`src/rtl/seg7_scan_display.sv`:
```
// Six-digit multiplexed 7-segment driver with frame-coherent digit capture, dead-time and blink.
// Latency: one cycle from the scan position to seg/dig_sel. There is no backpressure; scanning is free-running.
module seg7_scan_display #(
  parameter int SCAN_DIV     = 50000,
  parameter int DEAD         = 4,
  parameter int BLINK_FRAMES = 32
) (
  input  logic       clk,
  input  logic       clr_n,
  input  logic [3:0] d1,
  input  logic [3:0] d2,
  input  logic [3:0] d3,
  input  logic [3:0] d4,
  input  logic [3:0] d5,
  input  logic [3:0] d6,
  input  logic       load,
  input  logic       blink_en,
  output logic [6:0] seg,
  output logic [5:0] dig_sel,
  output logic       frame_tick,
  output logic       blank_phase
);
  localparam int CW = $clog2(SCAN_DIV);
  localparam int FW = (BLINK_FRAMES > 1) ? $clog2(BLINK_FRAMES) : 1;

  logic [CW-1:0]   cnt_q, cnt_d;
  logic [2:0]      idx_q, idx_d;
  logic [5:0][3:0] shadow_q, shadow_d;
  logic [FW-1:0]   fcnt_q, fcnt_d;
  logic            blank_q, blank_d;
  logic [6:0]      seg_q, seg_d;
  logic [5:0]      dig_q, dig_d;
  logic            tick_q, tick_d;
  logic            slot_end, frame_end;

  function automatic logic [6:0] decode(input logic [3:0] code);
    case (code)
      4'h0: decode = 7'h3F;
      4'h1: decode = 7'h06;
      4'h2: decode = 7'h5B;
      4'h3: decode = 7'h4F;
      4'h4: decode = 7'h66;
      4'h5: decode = 7'h6D;
      4'h6: decode = 7'h7D;
      4'h7: decode = 7'h07;
      4'h8: decode = 7'h7F;
      4'h9: decode = 7'h6F;
      4'hE: decode = 7'h79;
      4'hF: decode = 7'h00;
      default: decode = 7'h40;
    endcase
  endfunction

  assign slot_end  = (cnt_q == CW'(SCAN_DIV - 1));
  assign frame_end = slot_end && (idx_q == 3'd5);

  always_comb begin
    cnt_d    = slot_end ? '0 : cnt_q + CW'(1);
    idx_d    = idx_q;
    shadow_d = shadow_q;
    fcnt_d   = fcnt_q;
    blank_d  = blank_q;
    if (slot_end) begin
      idx_d = (idx_q == 3'd5) ? 3'd0 : idx_q + 3'd1;
    end
    // Digits are sampled only at the frame edge so a frame never mixes old and new codes.
    if (frame_end) begin
      if (load) begin
        shadow_d = {d6, d5, d4, d3, d2, d1};
      end
      if (fcnt_q == FW'(BLINK_FRAMES - 1)) begin
        fcnt_d  = '0;
        blank_d = ~blank_q;
      end else begin
        fcnt_d = fcnt_q + FW'(1);
      end
    end
    seg_d  = decode(shadow_q[idx_q]);
    dig_d  = ((cnt_q >= CW'(DEAD)) && !(blink_en && blank_q)) ? (6'd1 << idx_q) : 6'd0;
    tick_d = frame_end;
  end

  always_ff @(posedge clk or negedge clr_n) begin
    if (!clr_n) begin
      cnt_q    <= '0;
      idx_q    <= '0;
      shadow_q <= '0;
      fcnt_q   <= '0;
      blank_q  <= 1'b0;
      seg_q    <= '0;
      dig_q    <= '0;
      tick_q   <= 1'b0;
    end else begin
      cnt_q    <= cnt_d;
      idx_q    <= idx_d;
      shadow_q <= shadow_d;
      fcnt_q   <= fcnt_d;
      blank_q  <= blank_d;
      seg_q    <= seg_d;
      dig_q    <= dig_d;
      tick_q   <= tick_d;
    end
  end

  assign seg         = seg_q;
  assign dig_sel     = dig_q;
  assign frame_tick  = tick_q;
  assign blank_phase = blank_q;
endmodule
```
`config.mk`:
```
export PLATFORM = ihp-sg13g2
export DESIGN_NAME = seg7_scan_display
export DESIGN_NICKNAME = d
export VERILOG_FILES = /design/src/rtl/seg7_scan_display.sv
export SDC_FILE = /design/constraint.sdc
export NUM_CORES = 1
export LEC_CHECK = 0
export BUFFER_PORTS_ARGS = -buffer_cell sg13g2_buf_2
export CAP_MARGIN = 20
export CORE_AREA = 22 22 125 128
export CTS_CLUSTER_SIZE = 5
export DETAILED_ROUTE_END_ITERATION = 6
export DIE_AREA = 0 0 147 150
export PLACE_DENSITY = 0.84
export SKIP_CTS_REPAIR_TIMING = 1
export SLEW_MARGIN = 20
export SYNTH_ARGS = -nofsm -noshare
export SYNTH_HDL_FRONTEND = slang
export SYNTH_SLANG_ARGS = --single-unit
```
`constraint.sdc`:
```
create_clock -name clk -period 1.2 [get_ports clk]
set_input_delay 0.12 -clock clk [delete_from_list [all_inputs] [get_ports clk]]
set_output_delay 0.12 -clock clk [all_outputs]
set_load 0.005 [all_outputs]
```
==> results of run 1 <==
[final cells by class]
class                           instances  area, µm²
Clock buffer                           30        486
Multi-Input combinational cell        170       2030
Timing Repair Buffer                  153       1700
Inverter                                8       47.2
Fill cell                             434       3120
Clock inverter                          1       5.44
Sequential cell                        63       3100
[final timing paths]
path                                              start                        to  slack [ns]
min in group asynchronous                         clr_n        cnt_q[5]$_DFF_PN0_        0.36
worst min register to register  blank_phase$_DFFE_PN0P_   blank_phase$_DFFE_PN0P_        0.28
worst max-delay path                 cnt_q[7]$_DFF_PN0_  shadow_q[11]$_DFFE_PN0P_       -0.11
max in group asynchronous                         clr_n  shadow_q[20]$_DFFE_PN0P_        0.40
worst min-delay path                           blink_en      dig_sel[4]$_DFF_PN0_        0.05
worst max register to register       cnt_q[7]$_DFF_PN0_  shadow_q[11]$_DFFE_PN0P_       -0.11
[cells in the final DEF (no fill, tap or decap)]
cell type and n:
dfrbpq_2 7, nor3_2 5, o21ai_1 13, and3_1 2, nand2b_1 10, buf_1 72, and3_2 1, buf_8 30
and2_1 3, dfrbpq_1 56, nor4_1 2, xor2_1 6, xnor2_1 16, buf_2 54, a21oi_2 1, nor2b_1 6
nor2_2 2, buf_16 1, or2_1 1, a221oi_1 3, a21oi_1 7, nor2_1 7, mux2_1 27, nor3_1 8
a22oi_1 2, nand2_1 21, and2_2 2, nand3_1 5, and4_2 1, nor4_2 3, a21o_1 2, buf_4 1
inv_1 7, nand2_2 5, dlygate4sd3_1 25, nand4_1 6, and4_1 3, inv_2 2
[worst min-delay path: stages]
cell and delay, ns:
buf_2 0.05, nand2_1 0.07, nand2_1 0.06, nor4_1 0.04
[report_power, final]
group | internal [W] | switching [W] | total [W]
sequential | 0.00279 | 0 | 0.00279
combinational | 0.0000718 | 0.0000428 | 0.000115
clock | 0.00113 | 0.000609 | 0.00174
[stage by stage]
| stage | cell area, µm² | cells | power, W | setup TNS [ns] |
|---|---|---|---|---|
| finish | 7370 | 425 | 0.00464 | -2.21 |
| global route | 7370 | 425 | 0.00476 | -5.28 |
| CTS | 6620 | 385 | 0.00461 | -1.70 |
| detailed placement | 6120 | 354 | 0.00288 | -1.36 |
| global placement | 6120 | 354 | 0.00288 | -0.0906 |
| floorplan | 5260 | 251 | 0.00282 | -1.63 |
[sequential cells by signal, indices dropped and copies added, names as in the netlist]
name         cells
shadow_q        24
cnt_q           16
blank_phase      1
fcnt_q           5
dig_sel          6
seg              7
frame_tick       1
idx_q            3
[cells by family after synthesis]
| group | count (synthesis) | share of synthesized area |
|---|---|---|
| flops | 63 | 0.593 |
| buf+inv | 18 | 0.0321 |
| xor+xnor | 22 | 0.0613 |
| mux | 27 | 0.0941 |
| simple gates | 93 | 0.166 |
| compound gates | 28 | 0.0540 |
[layer usage]
metal / GRT usage / part of all wire
Metal2: 0.148 / 0.56
Metal3: 0.0945 / 0.42
Metal4: 0 / 0.013
Metal5: 0 / 0
==> flow_summary_export.csv, run 1 <==
group,metric,value,unit
run,maxCapViolCount,0,
cells_and_area,area_growth,41.5,%
yosys,ys.flop_type,"dfrbpq_1",
drt,first_pass_iters,4,
critical_path,end_kind,"register",
global_route,grt_pass1_wl,14300,µm
sta,finalClockSkew,0.00589,ns
sta,max_slew_margin,0.912,
clock_tree,path_clk_slew,0.03,ns
clock_tree,clock_latency,0.33,ns
drt,wl_per_cell,23.2,µm
yosys,syn_nets,279,
drt,dr_wl_metal4,130,µm
clock_tree,clock_path_buffers,2,
drt,routed_wl,9850,µm
sta,hold_viol,0,
sta,slew_viol_final,0,
min_path,hold_depth,4,
sta,min_period,1.31,ns
yosys,avgSynthCellArea,20.7,µm²
sta,rsz0062_at_grt,"yes",
yosys,synth.top_cells.by_count,"dfrbpq_1 (63), mux2_1 (27), nand2_1 (26)",
status,violations,"fanout limit, setup timing",
cells_and_area,num-nets-final,441,
drt,viasPerCell,5.58,
sta,fmax,765,MHz
floorplan,die-area,22100,µm²
clock_tree,htree_levels,4,
clock_tree,cts_tree,"built",
placed_design,dp_hpwl,6860,µm
drt,drt_iter0_drc,92,
yosys,synth_cell_types,29,
power,vdd_drop_max,12200,µV
floorplan,tap_cells,0,
sta,period_share,1.09,
placed_design,port_buffers,42,
clock_tree,root_buffer,"buf_4",
floorplan,io_pins,43,
power,power_density,629,nW/µm²
global_route,antenna_found_initial,0,
min_path,hp-class,"in2reg",
critical_path,crit_required,1.41,ns
floorplan,core,10500,µm²
yosys,ys_warn_count,1,
floorplan,rows,27,
floorplan,die-width,147,µm
status,status,"complete, but fails checks",
floorplan,start_util,0.497,
critical_path,crit_chain,"nor4_2 > nand2_2 > nor3_2 > and3_1 > buf_8 > buf_8 > mux2_1",
drt,drc,0,
placed_design,place.gp.congestion,0.517,
floorplan,die_y,150,µm
critical_path,crit_family,"simple AND/OR/NAND/NOR gates",
drt,metal3_length,4160,µm
clock_tree,cts_sinks,63,
critical_path,path_buf_inv,2,
yosys,synth_top_area_frac,0.593,
critical_path,slowest_delay,0.21,ns
yosys,synth.most_common_cell,"dfrbpq_1",
placed_design,place_ws,-0.0996,ns
critical_path,critPathMaxFanout,8,
yosys,syn-instance-count,251,
drt,ant_nets,0,
cells_and_area,fin_util,0.703,
sta,final.setup.worst_slack,-0.107,ns
cells_and_area,final_layout_size_suffix_gt1_frac,0.271,
drt,num_vias,2372,
yosys,ys_ff_latch,63,
global_route,grt_max_degree,17,
sta,hold_slack,0.0451,ns
power,leakage,264,nW
yosys,synth_area,5210,µm²
sta,finalSetupViolCount,36,
critical_path,crit_top_cell,"buf_8",
critical_path,crit_type,"reg2reg",
critical_path,arrival,1.52,ns
cells_and_area,n_antenna_cell,0,
critical_path,r2r_cells,7,
yosys,synthTopCellsByArea,"dfrbpq_1 (59%), mux2_1 (9.4%), xnor2_1 (4.5%), nand2_1 (3.6%), o21ai_1 (2.3%)",
yosys,synth_top_area_cell,"dfrbpq_1",
global_route,first_global_vias,2375,
global_route,overflow,0,
critical_path,timing.critical_path.from_type,"register",
drt,wl_metal2,5560,µm
critical_path,crit_cells,7,
yosys,ys_seq_area_frac,0.593,
sta,fanout_violations,1,
sta,worst_pin_slew,0.221,ns
critical_path,slowest_stage,"and3_1",
clock_tree,numCtsBuffers,17,
global_route,grt_use_total,0.0589,
Note: power is estimated with default switching activity, not from simulation.
==> run 2: changes to the inputs <==
==> constraint.sdc (replaced) <==
create_clock -name clk -period 1.2 [get_ports clk]
set_input_delay 0.12 -clock clk [delete_from_list [all_inputs] [get_ports clk]]
set_output_delay 0.12 -clock clk [all_outputs]
set_load 0.05 [all_outputs]
==> run 2 against run 1 <==
The run still ends with fanout limit, setup timing unresolved. Largest cell class unchanged. Combinational power is essentially flat. Cell count up 0.71%. Design area decreased by 0.15%. Global-route usage increased by 0.097 points. Wire length grew 8.2%. Register-to-register slack gained 0.04 ns. Worst hold slack worse by 0.013 ns. Largest power group unchanged. Critical path type unchanged. Critical path depth stayed put. Fmax up 2.9%.
==> flow_summary_export.csv, run 2 (synthesis gave the netlist of run 1 again) <==
group,metric,value,unit
power,p_seq_frac,0.601,
power,p_int,0.00399,W
power,p_sw,0.000654,W
cells_and_area,n_antenna_cell,0,
critical_path,end_kind,"register",
clock_tree,cts_sinks,63,
critical_path,crit_type,"reg2reg",
drt,num_vias,2480,
global_route,antenna_found_initial,0,
status,status,"complete, but fails checks",
drt,metal3_length,4300,µm
critical_path,slowest_delay,0.25,ns
cells_and_area,area_growth,41.3,%
drt,wl_metal2,5860,µm
cells_and_area,largest_reg_flops,24,
drt,wl_per_cell,24.9,µm
placed_design,dpl_cell_area,6120,µm²
global_route,grt_use_total,0.0598,
critical_path,crit_chain,"buf_8 > nand2b_1 > a21oi_1 > o21ai_1 > a221oi_1 > xnor2_1 > mux2_1",
floorplan,tap_cells,0,
clock_tree,root_buffer,"buf_4",
critical_path,crit_required,1.41,ns
sta,final.setup.worst_slack,-0.0704,ns
placed_design,place_ws,-0.119,ns
critical_path,slowest_stage,"a221oi_1",
placed_design,place.gp.congestion,0.517,
clock_tree,path_clk_slew,0.03,ns
drt,dr_wl_metal4,503,µm
clock_tree,numCtsBuffers,17,
floorplan,io_pins,43,
cells_and_area,ff_latch_area,3100,µm²
drt,drt_iter0_drc,190,
floorplan,die-width,147,µm
clock_tree,cts_tree,"built",
status,violations,"fanout limit, setup timing",
clock_tree,htree_levels,4,
cells_and_area,num-nets-final,444,
power,leakage,265,nW
sta,fanout_violations,1,
run,maxCapViolCount,0,
sta,slew_viol_final,0,
sta,finalSetupViolCount,27,
drt,ant_nets,0,
clock_tree,clock_path_buffers,2,
power,swShare,0.141,
sta,finalSetupTns,-0.793,ns
cells_and_area,layout_commonest_cell,"buf_1",
floorplan,rows,27,
floorplan,core,10500,µm²
floorplan,die_y,150,µm
placed_design,dp_hpwl,6930,µm
sta,min_period,1.27,ns
sta,hold_viol,0,
cells_and_area,final_cell_mix,"buf_1 (78), dfrbpq_1 (56), buf_2 (56)",
cells_and_area,fin_area,7360,µm²
placed_design,port_buffers,42,
sta,finalClockSkew,0.00440,ns
cells_and_area,fin_util,0.702,
power,pwr-share-clk,0.374,
min_path,hp-class,"in2reg",
power,vdd_drop_max,4960,µV
global_route,grt_pass1_wl,14200,µm
sta,max_slew_margin,0.904,
global_route,overflow,0,
cells_and_area,top_register,"shadow_q",
floorplan,die-area,22100,µm²
global_route,grt_max_degree,17,
power,comb_power_share,0.025,
sta,worst_pin_slew,0.241,ns
critical_path,critPathMaxFanout,8,
drt,first_pass_iters,4,
sta,fmax,787,MHz
cells_and_area,nFillCells,427,
sta,rsz0062_at_grt,"yes",
cells_and_area,final_layout_size_suffix_gt1_frac,0.266,
sta,period_share,1.06,
cells_and_area,multi_input_area,2040,µm²
critical_path,r2r_slack,-0.07,ns
clock_tree,clock_latency,0.33,ns
floorplan,start_util,0.497,
global_route,first_global_vias,2223,
drt,drc,0,
critical_path,arrival,1.48,ns
critical_path,timing.critical_path.from_type,"register",
drt,viasPerCell,5.79,
drt,routed_wl,10700,µm
power,power_density,631,nW/µm²
[run 2: cell count changes in the layout (fill, tap and decap cells not counted), sizes merged]
cell  before  now
buf      158  161
[run 2: worst paths after layout]
kind / endpoint / cells after the start / from
max: seg[3]$_DFF_PN0_ / 7 / idx_q[1]$_DFFE_PN0P_
min: dig_sel[5]$_DFF_PN0_ / 4 / blink_en
max reg2reg: seg[3]$_DFF_PN0_ / 7 / idx_q[1]$_DFFE_PN0P_
min reg2reg: blank_phase$_DFFE_PN0P_ / 1 / blank_phase$_DFFE_PN0P_
max in group asynchronous: shadow_q[22]$_DFFE_PN0P_ / 4 / clr_n
min in group asynchronous: cnt_q[5]$_DFF_PN0_ / 2 / clr_n
[run 2: worst max-delay path, delay by kind of cell, from the launching register on]
family	cells	cell delay [ns]
AOI/OAI and AO/OA	3	0.50
xor gates and xnor gates	1	0.15
buffers and inverters	1	0.09
DFF	1	0.21
muxes	1	0.11
and+or+nand+nor	1	0.09
[run 2: through the flow]
step	instances	power (W)	hold WS, ns
2_1_floorplan	251	0.00282	0.213
3_3_place_gp	354	0.00288	0.273
3_5_place_dp	354	0.00288	0.277
4_1_cts	385	0.00461	-0.0395
5_1_grt	428	0.00477	0.0217
6_report	428	0.00464	0.0324
[run 2: metal layers]
layer	vias to the layer above	global-route usage	share of wire
Metal5	-	0	0
Metal4	0	0	0.047
Metal3	90	0.0919	0.40
Metal2	1127	0.156	0.55
Metal1	1263	-	-
[run 2: layout make-up]
class,count,area share
Clock buffer,30,0.0661
Clock inverter,1,0.000740
Inverter,8,0.00617
Multi-Input combinational cell,170,0.277
Sequential cell,63,0.421
Timing Repair Buffer,156,0.228
[run 2: power groups by stage]
stage | registers [W] | logic (W) | clock network [W]
floorplan | 0.00282 | 0.0000000292 | 0
global placement | 0.00281 | 0.0000646 | 0
detailed placement | 0.00281 | 0.0000659 | 0
CTS | 0.00279 | 0.0000667 | 0.00175
global route | 0.00278 | 0.000125 | 0.00186
finish | 0.00279 | 0.000117 | 0.00174
==> run 3: changes to the inputs <==
--- a/config.mk
+++ b/config.mk
@@ -7,11 +7,12 @@
 export LEC_CHECK = 0
 export BUFFER_PORTS_ARGS = -buffer_cell sg13g2_buf_2
 export CAP_MARGIN = 20
-export CORE_AREA = 22 22 125 128
+export CORE_AREA = 22 22 140 114
+export CTS_CLUSTER_DIAMETER = 40
 export CTS_CLUSTER_SIZE = 5
 export DETAILED_ROUTE_END_ITERATION = 6
-export DIE_AREA = 0 0 147 150
-export PLACE_DENSITY = 0.84
+export DIE_AREA = 0 0 162 136
+export PLACE_DENSITY = 0.85
 export SKIP_CTS_REPAIR_TIMING = 1
 export SLEW_MARGIN = 20
 export SYNTH_ARGS = -nofsm -noshare
==> run 3 against run 2 <==
The run still ends with fanout limit, setup timing unresolved. Core utilization is 1.3 points lower. Clock-buffer cell count rose by 1. Combinational power about the same. Worst setup slack worse by 0.014 ns. Critical path depth stayed put. Power is 0.50% higher. Register-to-register slack about the same. Die area is essentially flat. Largest cell class unchanged. Largest power group unchanged.
==> flow_summary_export.csv, run 3 (synthesis gave the netlist of run 1 again) <==
group,metric,value,unit
cells_and_area,final_layout_size_suffix_gt1_frac,0.283,
drt,wl_per_cell,24.6,µm
critical_path,r2r_slack,-0.08,ns
floorplan,core,10700,µm²
floorplan,die-area,22000,µm²
placed_design,dpl_cell_area,6070,µm²
cells_and_area,n_antenna_cell,0,
drt,ant_nets,0,
floorplan,die-width,162,µm
cells_and_area,stdcell_count,428,
min_path,hp-class,"in2reg",
floorplan,tap_cells,0,
floorplan,io_pins,43,
cells_and_area,num-nets-final,443,
placed_design,dp_hpwl,7170,µm
clock_tree,cts_sinks,63,
drt,drt_iter0_drc,143,
sta,slew_viol_final,0,
critical_path,cp-endpoint,"shadow_q[18]$_DFFE_PN0P_",
placed_design,place.gp.congestion,0.505,
global_route,overflow,0,
sta,rsz0062_at_grt,"yes",
clock_tree,numCtsBuffers,17,
clock_tree,clock_latency,0.33,ns
sta,period_share,1.07,
critical_path,critPathMaxFanout,8,
critical_path,crit_type,"reg2reg",
power,vdd_drop_max,8220,µV
power,power_density,635,nW/µm²
sta,hold_viol,0,
critical_path,timing.rr.start,"cnt_q[11]$_DFF_PN0_",
critical_path,end_kind,"register",
cells_and_area,nFillCells,434,
clock_tree,root_buffer,"buf_4",
cells_and_area,fin_area,7350,µm²
drt,viasPerCell,5.86,
sta,worst_pin_slew,0.238,ns
critical_path,crit_required,1.41,ns
critical_path,r2r_end,"shadow_q[18]$_DFFE_PN0P_",
global_route,grt_use_total,0.0603,
sta,min_period,1.28,ns
floorplan,rows,24,
sta,final.setup.worst_slack,-0.0846,ns
global_route,grt_pass1_wl,14800,µm
power,leakage,277,nW
placed_design,dp_cells,350,
drt,num_vias,2506,
critical_path,cp-startpoint,"cnt_q[11]$_DFF_PN0_",
global_route,grt_max_degree,17,
drt,dr_wl_metal4,605,µm
floorplan,die_y,136,µm
cells_and_area,final_cell_mix,"buf_1 (77), dfrbpq_1 (57), buf_2 (56)",
placed_design,port_buffers,42,
drt,drc,0,
status,status,"complete, but fails checks",
sta,finalSetupViolCount,33,
cells_and_area,top_register,"shadow_q",
cells_and_area,area_growth,41.2,%
clock_tree,cts_tree,"built",
floorplan,start_util,0.488,
cells_and_area,layout_commonest_cell,"buf_1",
global_route,antenna_found_initial,0,
run,maxCapViolCount,0,
drt,wl_metal2,5410,µm
clock_tree,htree_levels,4,
drt,first_pass_iters,4,
sta,hold_slack,0.0966,ns
global_route,first_global_vias,2310,
drt,metal3_length,4480,µm
clock_tree,clock_path_buffers,2,
power,total_power,0.00466,W
min_path,min_from,"blink_en",
sta,fanout_violations,1,
sta,max_slew_margin,0.905,
critical_path,arrival,1.49,ns
critical_path,r2r_cells,7,
sta,finalClockSkew,0.00476,ns
status,violations,"fanout limit, setup timing",
drt,routed_wl,10500,µm
critical_path,timing.critical_path.from_type,"register",
cells_and_area,largest_reg_flops,24,
clock_tree,path_clk_slew,0.03,ns
sta,finalSetupTns,-1.81,ns
sta,fmax,778,MHz
## run 3: through the flow
step                      setup WS, ns   util
after global placement         -0.0233  0.569
after global routing            -0.137  0.689
final                          -0.0846  0.689
after detailed placement        -0.112  0.569
after floorplan                -0.0837      -
after CTS                       -0.134  0.616
## run 3: worst min path at each step
stage | slack [ns] | cells after the start | endpoint
finish | 0.1 | 4 | dig_sel[5]$_DFF_PN0_
global route | 0.08 | 4 | dig_sel[5]$_DFF_PN0_
CTS | -0.04 | 3 | shadow_q[21]$_DFFE_PN0P_
detailed placement | 0.28 | 1 | fcnt_q[4]$_DFFE_PN0P_
global placement | 0.27 | 1 | fcnt_q[1]$_DFFE_PN0P_
floorplan | 0.21 | 2 | shadow_q[21]$_DFFE_PN0P_
## run 3: final cells by class
type / count / area (µm²) / share of cell area
Clock buffer: 31 / 494 / 0.0672
Clock inverter: 1 / 5.44 / 0.000741
Inverter: 8 / 45.4 / 0.00617
Multi-Input combinational cell: 170 / 2060 / 0.280
Sequential cell: 63 / 3100 / 0.421
Timing Repair Buffer: 155 / 1650 / 0.224
## run 3: where the power goes
group | internal, W | switching, W
Sequential | 0.00279 | 0
Clock | 0.00114 | 0.000623
Combinational | 0.0000729 | 0.0000427
Total | 0.00400 | 0.000666
## run 3: worst max-delay path, cell delays in order (launching register included)
cell      delay [ns]
dfrbpq_1        0.20
nor4_2          0.19
nand2_2         0.09
nor3_2          0.15
and3_2          0.20
buf_8           0.10
buf_16          0.08
mux2_1          0.16
## run 3: routing by layer
layer   global-route usage  part of all wire
Metal3              0.0962              0.43
Metal4            0.000215             0.058
Metal2               0.153              0.51
Metal5                   0            0.0021
